==> src/rtl/predictor_pkg.sv <==
// Shared types and helpers for the bimodal branch predictor: 2-bit counter
// state encodings, saturating counter arithmetic and PC-to-index extraction.
package predictor_pkg;

   typedef enum logic [1:0] {
      SNT = 2'b00,
      WNT = 2'b01,
      WT  = 2'b10,
      ST  = 2'b11
   } ctr2_e;

   // Saturating step for a counter of up to 4 bits; upper bits beyond ctr_w are zero.
   function automatic logic [3:0] sat_next(input logic [3:0] ctr, input logic up, input int ctr_w);
      logic [3:0] max_val;
      max_val = 4'((1 << ctr_w) - 1);
      if (up) return (ctr == max_val) ? ctr : ctr + 4'd1;
      else    return (ctr == 4'd0)    ? ctr : ctr - 4'd1;
   endfunction

   function automatic logic [31:0] calc_index(input logic [63:0] pc, input int pc_lsb, input int idx_w);
      logic [63:0] mask;
      mask = (64'd1 << idx_w) - 64'd1;
      return 32'((pc >> pc_lsb) & mask);
   endfunction

endpackage

==> src/rtl/bimodal_predictor_sat_counter.sv <==
// One saturating direction counter of the prediction table.
module sat_counter
   import predictor_pkg::*;
#(
   parameter int CTR_W    = 2,
   parameter int CTR_INIT = 0
) (
   input  logic             clk,
   input  logic             rst_n,
   input  logic             inc_en,
   input  logic             dec_en,
   output logic [CTR_W-1:0] ctr
);

   // NOTE: table entries are individually reset flops, so a reset wipes all training at once.
   always_ff @(posedge clk or negedge rst_n) begin
      if (!rst_n) begin
         ctr <= CTR_W'(CTR_INIT);
      end else if (inc_en || dec_en) begin
         // NOTE: non-blocking assignment keeps every counter update on the same edge semantics.
         ctr <= CTR_W'(sat_next(4'(ctr), inc_en, CTR_W));
      end
   end

endmodule

==> src/rtl/bimodal_predictor.sv <==
// Bimodal branch direction predictor with registered prediction output.
// Optional global-history XOR indexing is enabled by BIMODAL_PREDICTOR_GSHARE_EN.
module bimodal_predictor
   import predictor_pkg::*;
#(
   parameter int PC_W     = 32,
   parameter int ENTRIES  = 64,
   parameter int CTR_W    = 2,
   parameter int PC_LSB   = 2,
   parameter int CTR_INIT = 0,
   parameter int HIST_W   = 8
) (
   input  logic            clk,
   input  logic            rst_n,
   input  logic            request,
   input  logic [PC_W-1:0] req_pc,
   input  logic            result,
   input  logic [PC_W-1:0] res_pc,
   input  logic            taken,
   output logic            prediction,
   output logic            pred_valid
);

   localparam int IDX_W = $clog2(ENTRIES);

   logic [IDX_W-1:0] req_base;
   logic [IDX_W-1:0] res_base;
   logic [IDX_W-1:0] req_idx;
   logic [IDX_W-1:0] upd_idx;
   logic [CTR_W-1:0] ctr_q [ENTRIES];

   assign req_base = IDX_W'(calc_index(64'(req_pc), PC_LSB, IDX_W));
   assign res_base = IDX_W'(calc_index(64'(res_pc), PC_LSB, IDX_W));

`ifdef BIMODAL_PREDICTOR_GSHARE_EN
   logic [HIST_W-1:0] hist;

   // Both lookups see the history from before this cycle's shift.
   always_ff @(posedge clk or negedge rst_n) begin
      if (!rst_n)      hist <= '0;
      else if (result) hist <= {hist[HIST_W-2:0], taken};
   end

   assign req_idx = req_base ^ IDX_W'(hist);
   assign upd_idx = res_base ^ IDX_W'(hist);
`else
   localparam int HIST_W_UNUSED = HIST_W;

   assign req_idx = req_base;
   assign upd_idx = res_base;
`endif

   for (genvar i = 0; i < ENTRIES; i++) begin : g_table
      logic hit;
      assign hit = result && (upd_idx == IDX_W'(i));

      sat_counter #(
         .CTR_W    (CTR_W),
         .CTR_INIT (CTR_INIT)
      ) u_ctr (
         .clk    (clk),
         .rst_n  (rst_n),
         .inc_en (hit && taken),
         .dec_en (hit && !taken),
         .ctr    (ctr_q[i])
      );
   end

   // Reads the pre-edge counter value, so a same-cycle update to the same entry is not seen.
   always_ff @(posedge clk or negedge rst_n) begin
      if (!rst_n) begin
         prediction <= 1'b0;
         pred_valid <= 1'b0;
      end else begin
         pred_valid <= request;
         if (request) prediction <= ctr_q[req_idx][CTR_W-1];
      end
   end

endmodule

==> config.mk <==
export PLATFORM = asap7
export DESIGN_NAME = bimodal_predictor
export DESIGN_NICKNAME = d
export VERILOG_FILES = /design/src/rtl/predictor_pkg.sv /design/src/rtl/bimodal_predictor_sat_counter.sv /design/src/rtl/bimodal_predictor.sv
export SDC_FILE = /design/constraint.sdc
export NUM_CORES = 1
export LEC_CHECK = 0
export BUFFER_PORTS_ARGS = -buffer_cell BUFx2_ASAP7_75t_R
export CAP_MARGIN = 5
export CORE_ASPECT_RATIO = 0.5
export CORE_MARGIN = 2
export CORE_UTILIZATION = 66
export CORNER = BC
export CTS_BUF_LIST = BUFx4_ASAP7_75t_R BUFx8_ASAP7_75t_R BUFx16f_ASAP7_75t_R
export CTS_CLUSTER_DIAMETER = 20
export CTS_CLUSTER_SIZE = 28
export DETAILED_ROUTE_END_ITERATION = 10
export GPL_ROUTABILITY_DRIVEN = 0
export PLACE_DENSITY = 0.95
export SYNTH_ARGS = -nofsm -noshare
export SYNTH_HDL_FRONTEND = slang
export SYNTH_SLANG_ARGS = --single-unit
==> constraint.sdc <==
# times in ps, capacitances in fF
create_clock -name clk -period 310 [get_ports clk]
set_input_delay 31 -clock clk [delete_from_list [all_inputs] [get_ports clk]]
set_output_delay 31 -clock clk [all_outputs]
set_load 3 [all_outputs]
# Word level (Yosys, flattened, before mapping)
# Cells that the tools add are included.
[word_totals]
register_bits = 130
latch_bits = 0
ram_bits = 0
rom_bits = 0
in_bits = 69
output_inout_bits = 2
wordCells = 1032
memories = 0
[op_classes]
add_sub_neg = 128
mul = 0
div = 0
magnitude_cmp = 1
eq_ne = 255
shift = 0
n_mux = 195
bitwise_logic = 1
reduce_logical = 386
[op_table]
columns = ["operator", "count"]
rows = [
  ["$mux 2", 194],
  ["$eq 6x6->1 const B", 32],
  ["$logic_and 1x1->1", 192],
  ["$reduce_and 3->1", 64],
  ["$add 2x1->2 const B", 64],
  ["$eq 2x2->1 const B", 64],
  ["$logic_not 2->1", 64],
  ["$ne 2x1->1 const B", 64],
  ["$ne 2x2->1 const B", 64],
  ["$sub 2x1->2 const B", 64],
  ["$eq 6x5->1 const B", 16],
  ["$logic_or 1x1->1", 64],
  ["$eq 6x4->1 const B", 8],
  ["$eq 6x3->1 const B", 4],
  ["$bmux 2 s6", 1],
  ["$eq 6x2->1 const B", 2],
  ["$ge 7x7->1 const B", 1],
  ["$not 6->7", 1],
  ["$eq 6x1->1 const B", 1],
  ["$logic_not 6->1", 1],
  ["$logic_not 1->1", 1],
]

# Logic depth before layout (Yosys ltp)
# Gate-level depths: netlist (run 1).
[depth]
ltp_word = 5
ltp_mapped = 8
ltp_nobuf = 6

# Hierarchy
# From an unflattened synthesis (run 1), not the netlist that was laid out.
[hier_totals]
hier_cells = 1080
area_unflattened_um2 = 127.881
[modules_own_cells]
columns = ["module", "instances", "cells_each", "area_per_inst_um2", "seq_area_each_um2"]
rows = [
  ["sat_counter", 64, 12, 1.560, 0.758],
  ["bimodal_predictor", 1, 312, 28.037, 0.758],
]

# Worst setup path after synthesis (run 1)
# No wires, ideal clock.
[synth_timing]
path_kind = "input port to flip-flop"
start = "in req_pc[2]"
end = "reg prediction"
setup_ps = 5.9
t_arrival_ps = 181.5
t_required_ps = 304.1
setup_slack_ps = 122.5
cell_stages = 8
path_buffers = 2
cell_sequence = "BUFx6f -> BUFx12f -> NAND2x1 -> OA211x2 -> OA21x2 -> OA221x2 -> OR4x1 -> OA211x2"
[synth_between]
elab_chain_cells = 4
[synth_lines]
columns = ["item", "line_no", "rtl"]
rows = [
  ["start: declaration", "bimodal_predictor.sv:16", "input logic [PC_W-1:0] req_pc,"],
  ["$not 6->7 (not written as such)", "bimodal_predictor.sv:76", "if (request) prediction <= ctr_q[req_idx][CTR_W-1];"],
  ["$bmux 2 s6", "bimodal_predictor.sv:76", ""],
  ["$mux 2 (not written as such) (2 in a row)", "bimodal_predictor.sv:76", ""],
  ["end signal: assignment", "bimodal_predictor.sv:76", ""],
  ["end: declaration", "bimodal_predictor.sv:20", "output logic prediction,"],
]
# No other way between the ends. The select of a mux whose other input is x is not followed.
# A chain may end at the register's enable or synchronous reset.

# Final worst setup path (run 1)
[layout_timing]
start = "reg g_table[53].u_ctr.ctr[1]"
end = "reg prediction"
[layout_between]
elab_chain_cells = 3
[layout_lines]
columns = ["item", "line_no", "rtl"]
rows = [
  ["start: declaration", "bimodal_predictor_sat_counter.sv:12", "output logic [CTR_W-1:0] ctr"],
  ["start signal: assignment", "bimodal_predictor_sat_counter.sv:18", "ctr <= CTR_W'(CTR_INIT);"],
  ["start signal: assignment", "bimodal_predictor_sat_counter.sv:21", "ctr <= CTR_W'(sat_next(4'(ctr), inc_en, CTR_W));"],
  ["$bmux 2 s6", "bimodal_predictor.sv:76", ""],
  ["$mux 2 (not written as such) (2 in a row)", "bimodal_predictor.sv:76", ""],
]
# No other way between the ends. The select of a mux whose other input is x is not followed.

==> metrics.md, run 1 <==
| Metric | Value |
|---|---|
| Clock Sinks | `130` |
| Crit-path max FO | `4` |
| Ys async rst share | `100%` |
| Final hold viol count | `0` |
| PostCTS Resize Cnt | `0` |
| Clock Latency Late Sink | `81 ps` |
| Total grt overflow | `0` |
| Post-synthesis sequential area ratio | `between 30 and 40%` |
| Critical path capture point type | `register` |
| M3 wire len | `1450 µm` |
| Final Max Slew Viols | `0` |
| Fmax | `4900 MHz` |
| Clk root buf | `BUFx4` |
| Synth Flop Type | `DFFASRHQNx1` |
| Most frequent CP cell | `OA211x2` |
| Width of the chip | `23.6 µm` |
| Power per cell area | `between 15000 and 20000 nW/µm²` |
| Area occupied by multi-input gates | `about 68 µm²` |
| Num CTS Buffers | `17` |
| Crit share post-route | `65.8%` |
| # rows | `35` |
| Core area | `roughly 180 µm²` |
| Largest stage delay, worst path | `roughly 55 ps` |
| WP buf/inv | `0` |
| Synth top area cells | `DFFASRHQNx1 (39%), AO21x1 (9.2%), NAND2x1 (7.4%)` |
| Drt total wl | `2840 µm` |
| Setup TNS | `0 ps` |
| RSZ-0062 raised after global routing | `no` |
| H-tree depth | `4` |
| Port bufs | `18` |
| CTS tree | `done` |
| Chip Height | `around 14 µm` |
| Fin crit period | `204 ps` |
| Max-cap violations | `0` |
| VDD IR max | `between 6 and 7 mV` |
| Slew margin rel. | `a little over half` |
| Vias | `10100` |
| Top cells by count, synth | `AO21x1 (134), DFFASRHQNx1 (130), INVx1 (113)` |
| Final net count | `1188` |
| Crit-path cells | `NAND2x1 -> OA211x2 -> AO221x1 -> OA221x2 -> OR4x1 -> OA211x2` |
| HP Class | `in -> async` |
| DRT Pass-1 Iters | `4` |
| Share of cells above drive strength 1 | `20.3%` |
| WL per Instance | `2.36 µm` |
| Pin count of the biggest net entering global routing | `46` |
| Antenna viol nets, final | `0` |
| FILL cells | `approximately 750` |
| Crit path max-delay family | `compound AO/OA/AOI/OAI gates` |
| Critical path's slowest cell | `DFFASRHQNx1` |
| Worst EP required | `381 ps` |
| Clk pin slew, worst setup/hold paths | `11 ps` |
| Synth unique cells | `31` |
| Yosys top cell by area | `DFFASRHQNx1` |
| Initial DRC count | `334` |
| Design Power | `roughly 2.2 mW` |
| # IOs | `71` |
| Total Die Area | `327 µm²` |
| Antenna cells | `0` |
| Layout area overhead | `10.3%` |
| Yosys top cell area share | `38.7%` |
| Yosys reg bits | `130` |
| P_leak | `just under 80 nW` |
| Vias in the first global route | `8990` |
| Register Area | `approximately 49 µm²` |
| DR vias/cell | `8.38` |
| Most common cell in the netlist | `AO21x1` |
| Arrival time worst endpoint | `around 280 ps` |
| Setup Skew | `roughly 6.3 ps` |
| Post-detail-place hpwl | `about 1800 µm` |
| Synthesized instance count | `between 900 and 1000` |
| Remaining DRCs | `0` |
| Startpoint types | `register` |
| First-pass GRT wire length | `4490 µm` |
| Starting Density | `69.0%` |
| Worst-margin pin slew | `152 ps` |
| Status | `finished, final reports clean` |
| Hold WS | `between 4 and 5 ps` |
| Cell Area, Synth | `127 µm²` |
| Setup CP Type | `reg -> reg` |
| Total Routing Usage GR | `10.4%` |
| Final setup violation count | `0` |
| Clk buf depth | `2` |
| WL M2 | `822 µm` |
| Synth Area per Inst | `0.129 µm²` |
| YS warnings | `1` |
| M4 wire len | `473 µm` |
[cells in the final DEF, fill, tap and decap left out, types with 4 or more instances in the layout]
cell / synthesis / layout
OA211x2: 25 / 25
AND4x1: 15 / 15
AO21x1: 134 / 134
BUFx3: 1 / 11
INVx1: 113 / 112
AOI211x1: 4 / 4
NOR2x1: 60 / 60
TIEHIx1: 1 / 130
OAI21x1: 55 / 55
DFFASRHQNx1: 130 / 130
NAND2x1: 108 / 108
BUFx6f: 3 / 6
OA21x2: 79 / 79
AND3x1: 79 / 79
BUFx16f: 0 / 16
AOI221x1: 17 / 17
AOI22x1: 7 / 7
AND2x2: 39 / 39
OR3x1: 19 / 19
BUFx2: 58 / 30
INVx5: 0 / 7
AO221x1: 21 / 21
[final timing paths]
path	slack, ps	to	from	cells past startpoint
setup / recovery	106	prediction$_DFFE_PN0P_	g_table[53].u_ctr.ctr[1]$_DFFE_PN0P_	6
hold / removal	4	g_table[1].u_ctr.ctr[0]$_DFFE_PN0P_	rst_n	5
setup reg to reg	106	prediction$_DFFE_PN0P_	g_table[53].u_ctr.ctr[1]$_DFFE_PN0P_	6
hold reg to reg	36	g_table[19].u_ctr.ctr[1]$_DFFE_PN0P_	g_table[19].u_ctr.ctr[0]$_DFFE_PN0P_	1
max in group asynchronous	234	g_table[24].u_ctr.ctr[0]$_DFFE_PN0P_	rst_n	5
min in group clk	6	prediction$_DFFE_PN0P_	req_pc[6]	4
[tightest hold or removal path, cell delays in order]
cell    delay, ps
BUFx2          10
BUFx2          11
BUFx2          12
BUFx3          17
BUFx6f         22
[flip-flops by register name, summed over array words and instances, names as in the netlist]
name,count
pred_valid,1
prediction,1
g_table.u_ctr.ctr,128
[metrics by stage]
stage          area, µm²  utilization [%]  setup WS, ps  cells
5_1_grt              141             76.1           102   1202
6_report             141             76.1           106   1202
2_1_floorplan        133                -           123   1118
3_5_place_dp         133             71.9          72.5   1157
3_3_place_gp         133             71.9          74.0   1157
4_1_cts              141             76.1           107   1202
[per-layer routing]
metal  up-vias  GRT usage (%)  part of all wire [%]
M7           -         0.0524                 0.035
M6           2              0                     0
M5           4           2.82                   3.2
M4          81           2.88                    17
M3        1042           21.6                    51
M2        5402           23.4                    29
M1        3541              -                     -
[repair_timing]
action / 4_1_cts / 5_1_grt
setup buffers: 0 / 0
endpoints found under the hold margin: 68 / 0
hold buffers: 13 / 0
[cell families after synthesis]
kind of cell	after synthesis	synth area share, %
buffers and inverters	178	8.00
other	1	0.0343
flip-flops	130	38.7
AND/OR/NAND/NOR	327	22.7
AO/OA/AOI/OAI	353	30.5
[power by group]
group	total (mW)	internal (mW)	switching [mW]
Combinational	0.439	0.224	0.215
Sequential	0.894	0.733	0.161
Clock	0.892	0.547	0.345
[area by class of cell]
class | instances | area share [%]
tap | 70 | 1.45
inverter | 113 | 3.53
clock buffer | 18 | 3.85
timing repair buffer | 47 | 2.86
tie | 130 | 4.05
multi-input combinational | 680 | 48.3
sequential | 130 | 35.1
clock inverter | 14 | 0.892
No activity file was read; power rests on OpenSTA's default activity.
==> run 2, diff against run 1 <==
--- a/config.mk
+++ b/config.mk
@@ -9,14 +9,14 @@
 export CAP_MARGIN = 5
 export CORE_ASPECT_RATIO = 0.5
 export CORE_MARGIN = 2
-export CORE_UTILIZATION = 66
+export CORE_UTILIZATION = 61
 export CORNER = BC
 export CTS_BUF_LIST = BUFx4_ASAP7_75t_R BUFx8_ASAP7_75t_R BUFx16f_ASAP7_75t_R
 export CTS_CLUSTER_DIAMETER = 20
 export CTS_CLUSTER_SIZE = 28
 export DETAILED_ROUTE_END_ITERATION = 10
 export GPL_ROUTABILITY_DRIVEN = 0
-export PLACE_DENSITY = 0.95
+export PLACE_DENSITY = 0.91
 export SYNTH_ARGS = -nofsm -noshare
 export SYNTH_HDL_FRONTEND = slang
 export SYNTH_SLANG_ARGS = --single-unit
==> constraint.sdc (replaced) <==
# times in ps, capacitances in fF
create_clock -name clk -period 214 [get_ports clk]
set_input_delay 21.4 -clock clk [delete_from_list [all_inputs] [get_ports clk]]
set_output_delay 21.4 -clock clk [all_outputs]
set_load 3 [all_outputs]
==> run 2 against run 1 <==
Core utilization fell by 6.4 points. Via count fell by 3.4%. Clock-buffer cell count rose by 4. Design area rose by 0.81%. Register-to-register slack got worse by 100 ps. Critical path depth rose by 1.
==> metrics.md, run 2 (synthesis gave the netlist of run 1 again) <==
| Metric | Value |
|---|---|
| Status | `finished, final reports clean` |
| Reg with most FFs | `g_table.u_ctr.ctr` |
| Worst-margin pin slew | `108 ps (-44.0 ps)` |
| M3 wire len | `1390 µm (-4.2%)` |
| Worst EP required | `285 ps (-96 ps)` |
| Post-detail-place hpwl | `1820 µm (-1.2%)` |
| Fmax | `4810 MHz (-1.9%)` |
| Vias in the first global route | `8668 (-3.6%)` |
| Clk pin slew, worst setup/hold paths | `11 ps (about the same)` |
| Crit share post-route | `97.2% (+31 points)` |
| Port bufs | `18 (unchanged)` |
| Clock Latency Late Sink | `80 ps (about the same)` |
| Clk root buf | `BUFx4` |
| Clk buf depth | `2 (unchanged)` |
| Total Die Area | `347 µm² (+6.3%)` |
| GR Util M3 | `20.0% (-1.6 points)` |
| PostCTS Resize Cnt | `0 (unchanged)` |
| Slew margin rel. | `66.3% (+14 points)` |
| Setup TNS | `0 ps (unchanged)` |
| Grt peak-use layer | `M2` |
| WL M2 | `847 µm (+3.0%)` |
| Clock Sinks | `130 (unchanged)` |
| M4 wire len | `380 µm (-20%)` |
| Crit-path max FO | `4 (unchanged)` |
| CTS Hold Bufs | `12 (-1)` |
| CTS tree | `done` |
| WL per Instance | `2.20 µm (-7.0%)` |
| M2 Usage GRT | `22.0% (-1.4 points)` |
| Final net count | `1197 (+0.76%)` |
| Final setup violation count | `0 (unchanged)` |
| Chip Height | `14.2 µm (+2.9%)` |
| VDD IR max | `9.70 mV (+47%)` |
| Commonest non-fill, non-tap cell in the layout | `AO21x1` |
| Antenna cells | `0 (unchanged)` |
| Drt total wl | `2670 µm (-6.0%)` |
| Vias | `9726 (-3.4%)` |
| Fin crit period | `208 ps (+3.94 ps)` |
| Setup CP Type | `reg -> reg` |
| Arrival time worst endpoint | `279 ps (+4 ps)` |
| M4 GRT Util | `2.42% (-0.46 points)` |
| Initial DRC count | `298 (-11%)` |
| Starting Density | `62.6% (-6.3 points)` |
| Design Power | `3.21 mW (+44%)` |
| Antenna viol nets, final | `0 (unchanged)` |
| Top flop regs | `g_table.u_ctr.ctr (128), pred_valid (1), prediction (1)` |
| RSZ-0062 raised after global routing | `no` |
| Remaining DRCs | `0 (unchanged)` |
| # rows | `37 (+5.7%)` |
| Power per cell area | `22700 nW/µm² (+43%)` |
| Startpoint types | `register` |
| First-pass GRT wire length | `4320 µm (-3.8%)` |
| Core area | `203 µm² (+10%)` |
| Share of cells above drive strength 1 | `20.9% (+0.63 points)` |
| Max-cap violations | `0 (unchanged)` |
| FILL cells | `903 (+21%)` |
| Critical path capture point type | `register` |
| DRT Pass-1 Iters | `4 (unchanged)` |
| Num CTS Buffers | `17 (unchanged)` |
| H-tree depth | `4 (unchanged)` |
| HP Class | `in -> reg` |
| DR vias/cell | `8.00 (-4.5%)` |
| P_leak | `79.2 nW (+1.3%)` |
| Setup Skew | `6.41 ps (+0.153 ps)` |
| Pin count of the biggest net entering global routing | `63 (+37%)` |
| Total Routing Usage GR | `9.53% (-0.89 points)` |
| Final Max Slew Viols | `0 (unchanged)` |
| Final hold viol count | `0 (unchanged)` |
| # IOs | `71 (unchanged)` |
| Commonest cells after routing, fill and taps aside | `AO21x1 (134), DFFASRHQNx1 (130), TIEHIx1 (130)` |
| Total grt overflow | `0 (unchanged)` |
| Post CTS Setup Buffer Count | `0 (unchanged)` |
| Width of the chip | `24.4 µm (+3.3%)` |
| Largest register FFs | `128 (unchanged)` |
| Layout area overhead | `11.2%` |
## run 2: worst max-delay path: stages, from the launching register on
cell         delay (ps)
DFFASRHQNx1          56
NAND2x1               8
OA211x2              27
OA21x2               18
OA221x2              25
OR4x1                25
OA211x2              27
BUFx2                14
## run 2: routing by layer
| layer | share of wire, % | vias up |
|---|---|---|
| M1 | - | 3559 |
| M2 | 32 | 5324 |
| M3 | 52 | 793 |
| M4 | 14 | 48 |
| M5 | 1.9 | 2 |
| M6 | 0.075 | 0 |
| M7 | 0 | - |
## run 2: path summary, 6_finish.rpt
path                                                 startpoint                              endpoint  slack [ps]  cells past startpoint
hold / removal                                            taken  g_table[18].u_ctr.ctr[1]$_DFFE_PN0P_           3                      5
min in group asynchronous                                 rst_n  g_table[53].u_ctr.ctr[1]$_DFFE_PN0P_          10                      6
hold reg to reg             g_table[7].u_ctr.ctr[0]$_DFFE_PN0P_   g_table[7].u_ctr.ctr[1]$_DFFE_PN0P_          38                      1
setup / recovery           g_table[55].u_ctr.ctr[1]$_DFFE_PN0P_                prediction$_DFFE_PN0P_           6                      7
max in group asynchronous                                 rst_n  g_table[27].u_ctr.ctr[1]$_DFFE_PN0P_         121                      7
setup reg to reg           g_table[55].u_ctr.ctr[1]$_DFFE_PN0P_                prediction$_DFFE_PN0P_           6                      7
## run 2: area by class of cell
| type | count | area, µm² | area share (%) |
|---|---|---|---|
| multi-input cells | 680 | 67.9 | 47.9 |
| flip-flops and latches | 130 | 49.3 | 34.8 |
| clock buffers | 22 | 5.96 | 4.21 |
| tie cells | 130 | 5.69 | 4.01 |
| repair buffers | 56 | 5.04 | 3.56 |
| inverters | 113 | 4.96 | 3.50 |
| well taps | 74 | 2.16 | 1.52 |
| clock inverters | 10 | 0.700 | 0.494 |
## run 2: power breakdown
part | total [mW] | switching [mW] | internal [mW] | leakage (nW)
combinational | 0.635 | 0.306 | 0.329 | 56.5
sequential | 1.30 | 0.233 | 1.06 | 16.3
clock | 1.28 | 0.449 | 0.835 | 6.36
total | 3.21 | 0.987 | 2.23 | 79.2
## run 2: per-stage QoR
| step | cell area, µm² | setup WS, ps | hold WS [ps] | util (%) | cells |
|---|---|---|---|---|---|
| 5_1_grt | 142 | 2.30 | 2.96 | 69.6 | 1215 |
| 4_1_cts | 142 | 6.63 | 0.446 | 69.6 | 1214 |
| 3_3_place_gp | 134 | 13.6 | 23.5 | 65.9 | 1170 |
| 3_5_place_dp | 134 | 10.8 | 23.7 | 65.9 | 1170 |
| 2_1_floorplan | 133 | 26.6 | 4.50 | - | 1118 |
| 6_report | 142 | 5.93 | 3.39 | 69.6 | 1215 |
==> run 3, diff against run 2 <==
--- a/config.mk
+++ b/config.mk
@@ -5,9 +5,10 @@
 export SDC_FILE = /design/constraint.sdc
 export NUM_CORES = 1
 export LEC_CHECK = 0
+export ABC_AREA = 1
 export BUFFER_PORTS_ARGS = -buffer_cell BUFx2_ASAP7_75t_R
 export CAP_MARGIN = 5
-export CORE_ASPECT_RATIO = 0.5
+export CORE_ASPECT_RATIO = 0.75
 export CORE_MARGIN = 2
 export CORE_UTILIZATION = 61
 export CORNER = BC
@@ -16,7 +17,7 @@
 export CTS_CLUSTER_SIZE = 28
 export DETAILED_ROUTE_END_ITERATION = 10
 export GPL_ROUTABILITY_DRIVEN = 0
-export PLACE_DENSITY = 0.91
+export PLACE_DENSITY = 0.92
 export SYNTH_ARGS = -nofsm -noshare
 export SYNTH_HDL_FRONTEND = slang
 export SYNTH_SLANG_ARGS = --single-unit
==> run 3 against run 2 <==
Cell count is 1.6% lower. Critical path depth is 3 higher. First-iteration DRC count down 7.0%. Synthesized cell count decreased by 7.2%. Largest power group is now the clock network. Clock skew increased by 1.1 ps. Register-to-register slack gained 29 ps. Global-route usage down 0.80 points.
==> metrics.md, run 3 <==
| Metric | Value |
|---|---|
| Status | `finished, final reports clean` |
| Yosys top cell by area | `DFFASRHQNx1` |
| Power per cell area | `20600 nW/µm² (-9.4%)` |
| HP Class | `in -> reg` |
| # IOs | `71 (unchanged)` |
| R2r endpoint | `prediction$_DFFE_PN0P_` |
| Critical path's slowest cell | `DFFASRHQNx1` |
| Top flop regs | `g_table.u_ctr.ctr (128), pred_valid (1), prediction (1)` |
| CTS tree | `done` |
| FILL cells | `813 (-10%)` |
| Most common cell in the netlist | `AO21x1` |
| Reg with most FFs | `g_table.u_ctr.ctr` |
| PostCTS Resize Cnt | `0 (unchanged)` |
| Layout area overhead | `13.4%` |
| Core area | `190 µm² (-6.6%)` |
| Commonest non-fill, non-tap cell in the layout | `AO21x1` |
| Post CTS Setup Buffer Count | `0 (unchanged)` |
| # rows | `44 (+19%)` |
| Synth unique cells | `26 (-16%)` |
| Worst r2r src | `g_table[54].u_ctr.ctr[1]$_DFFE_PN0P_` |
| Grt peak-use layer | `M2` |
| WL per Instance | `1.94 µm (-12%)` |
| Fmax | `5590 MHz (+16%)` |
| M4 GRT Util | `2.18% (-0.25 points)` |
| Starting Density | `62.4% (-0.27 points)` |
| Max-cap violations | `0 (unchanged)` |
| Antenna viol nets, final | `0 (unchanged)` |
| Post-synthesis sequential area ratio | `41.6% (+2.9 points)` |
| YS warnings | `1 (unchanged)` |
| Worst EP required | `275 ps (-10 ps)` |
| Pin count of the biggest net entering global routing | `60 (-4.8%)` |
| Width of the chip | `20.1 µm (-18%)` |
| Antenna cells | `0 (unchanged)` |
| RSZ-0062 raised after global routing | `no` |
| Port bufs | `18 (unchanged)` |
| Largest register FFs | `128 (unchanged)` |
| Clk root buf | `BUFx4` |
| Crit-path max FO | `3 (-1)` |
| Slew margin rel. | `67.4% (+1.1 points)` |
| Clock Sinks | `130 (unchanged)` |
| Final Max Slew Viols | `0 (unchanged)` |
| Remaining DRCs | `0 (unchanged)` |
| Total Routing Usage GR | `8.72% (-0.80 points)` |
| VDD IR max | `14.9 mV (+53%)` |
| Crit. Startpoint | `g_table[54].u_ctr.ctr[1]$_DFFE_PN0P_` |
| Fin crit period | `179 ps (-29.1 ps)` |
| Drt total wl | `2320 µm (-13%)` |
| Yosys reg bits | `130 (unchanged)` |
| Top cells by count, synth | `AO21x1 (193), INVx1 (154), DFFASRHQNx1 (130)` |
| DRT Pass-1 Iters | `4 (unchanged)` |
| Initial DRC count | `277 (-7.0%)` |
| Final hold viol count | `0 (unchanged)` |
| Largest stage delay, worst path | `46 ps (-9 ps)` |
| Synth Flop Type | `DFFASRHQNx1` |
| Hold WS | `2.33 ps (-1.06 ps)` |
| Total grt overflow | `0 (unchanged)` |
| Setup Skew | `7.49 ps (+1.07 ps)` |
| Share of cells above drive strength 1 | `27.3% (+6.3 points)` |
| Clock Latency Late Sink | `81 ps (about the same)` |
| Total Die Area | `323 µm² (-7.1%)` |
| DR vias/cell | `7.49 (-6.4%)` |
| Synth top area cells | `DFFASRHQNx1 (42%), AO21x1 (14%), INVx1 (5.7%)` |
| Commonest cells after routing, fill and taps aside | `AO21x1 (193), INVx1 (154), DFFASRHQNx1 (130), TIEHIx1 (130), AND2x2 (76)` |
| M2 Usage GRT | `20.5% (-1.5 points)` |
| Post-detail-place hpwl | `1570 µm (-14%)` |
| Chip Height | `16.1 µm (+13%)` |
| Vias | `8955 (-7.9%)` |
| GR Util M3 | `18.0% (-2.0 points)` |
| Crit share post-route | `83.6% (-14 points)` |
| H-tree depth | `4 (unchanged)` |
| Most frequent CP cell | `AOI21x1` |
| Critical path capture point type | `register` |
| Clk pin slew, worst setup/hold paths | `12 ps (about the same)` |
| Final net count | `1163 (-2.8%)` |
| R2r setup slk | `35 ps (+29 ps)` |
| Worst-margin pin slew | `104 ps (-3.37 ps)` |
| Vias in the first global route | `8001 (-7.7%)` |
| Yosys top cell area share | `41.6% (+2.9 points)` |
| Ys async rst share | `100% (unchanged)` |
| Startpoint types | `register` |
| Cells on worst reg2reg path | `10 (+3)` |
| Synthesized instance count | `918 (-7.2%)` |
| Arrival time worst endpoint | `240 ps (-39 ps)` |
| Num CTS Buffers | `17 (unchanged)` |
| First-pass GRT wire length | `3770 µm (-13%)` |
| Setup CP Type | `reg -> reg` |
| P_leak | `70.3 nW (-11%)` |
| Setup TNS | `0 ps (unchanged)` |
| Critical Path End | `prediction$_DFFE_PN0P_` |
| Clk buf depth | `2 (unchanged)` |
| Final setup violation count | `0 (unchanged)` |
| Cell Area, Synth | `118 µm² (-7.0%)` |
| Crit-path cells | `INVx1 -> NAND2x1 -> AOI21x1 -> AOI21x1 -> NAND2x1 -> NAND2x1 -> AOI21x1 -> AOI21x1 -> AOI21x1 -> BUFx2` |
| Synth Area per Inst | `0.129 µm² (+0.15%)` |
run 3: changes by cell type in the layout (fill, tap and decap cells not counted), moves of 22 or more:
| cell | delta |
|---|---|
| AND2x2 | +37 |
| OA211x2 | +24 |
| AO32x1 | +22 |
| OAI21x1 | -34 |
| NAND2x1 | -71 |
| AOI21x1 | +47 |
| MAJx2 | +23 |
| AND3x1 | -69 |
| INVx1 | +42 |
| AO21x1 | +59 |
| OA21x2 | -32 |
run 3: worst max-delay path, delay by kind of cell, from the launching register on:
| family | cells | cell delay (ps) |
|---|---|---|
| buf+inv | 2 | 33 |
| simple gates | 3 | 29 |
| flops | 1 | 46 |
| compound gates | 5 | 49 |
run 3: repair_timing:
item                                    CTS  global route
endpoints found under the setup margin    0             0
hold buffers                             32             0
endpoints found under the hold margin   161             0
run 3: cells by family (layout without fill, tap and decap cells):
group           Yosys count  count (layout)  share of synthesized area, %
fa+ha+maj                23              23                          2.55
flops                   130             130                          41.6
other cells               1             130                        0.0369
buf+inv                 198             258                          9.69
simple gates            182             182                          13.6
compound gates          384             384                          32.5
run 3: per-layer routing:
metal  vias up  wire [µm]
M2        4928        780
M6           0          0
M5           0         38
M3         678       1190
M4          47        317
M1        3302          -
M7           -          0
run 3: worst min path at each step:
stage | from | end | cells past startpoint
after floorplan | rst_n | g_table[0].u_ctr.ctr[0]$_DFFE_PN0P_ | 0
after global placement | request | pred_valid$_DFF_PN0_ | 1
after detailed placement | request | pred_valid$_DFF_PN0_ | 1
after CTS | res_pc[6] | g_table[21].u_ctr.ctr[1]$_DFFE_PN0P_ | 4
after global routing | req_pc[6] | prediction$_DFFE_PN0P_ | 7
final | req_pc[6] | prediction$_DFFE_PN0P_ | 7
run 3: metrics by stage:
step / std cells / instance area [µm²] / utilization [%] / power [mW] / setup slack [ps]
finish: 1195 / 134 / 70.7 / 2.76 / 35.0
global placement: 1131 / 126 / 66.1 / 1.49 / 29.7
detailed placement: 1131 / 126 / 66.1 / 1.50 / 26.9
floorplan: 1047 / 124 / - / 1.43 / 69.1
global route: 1195 / 134 / 70.7 / 2.84 / 30.1
CTS: 1195 / 134 / 70.7 / 2.76 / 36.3
run 3: report_power, final:
part | switching, mW | leakage, nW | internal (mW)
Combinational | 0.300 | 49.9 | 0.260
Clock | 0.440 | 6.16 | 0.804
Sequential | 0.124 | 14.3 | 0.832
Total | 0.864 | 70.3 | 1.90
run 3: final cells by class:
| cell class | instances | area (µm²) | share of cell area (%) |
|---|---|---|---|
| sequential | 130 | 49.3 | 36.7 |
| multi-input combinational | 589 | 57.6 | 42.9 |
| inverter | 160 | 7.23 | 5.38 |
| tap | 88 | 2.57 | 1.91 |
| clock buffer | 21 | 5.72 | 4.26 |
| clock inverter | 11 | 0.758 | 0.564 |
| tie | 130 | 5.69 | 4.23 |
| timing repair buffer | 66 | 5.47 | 4.07 |
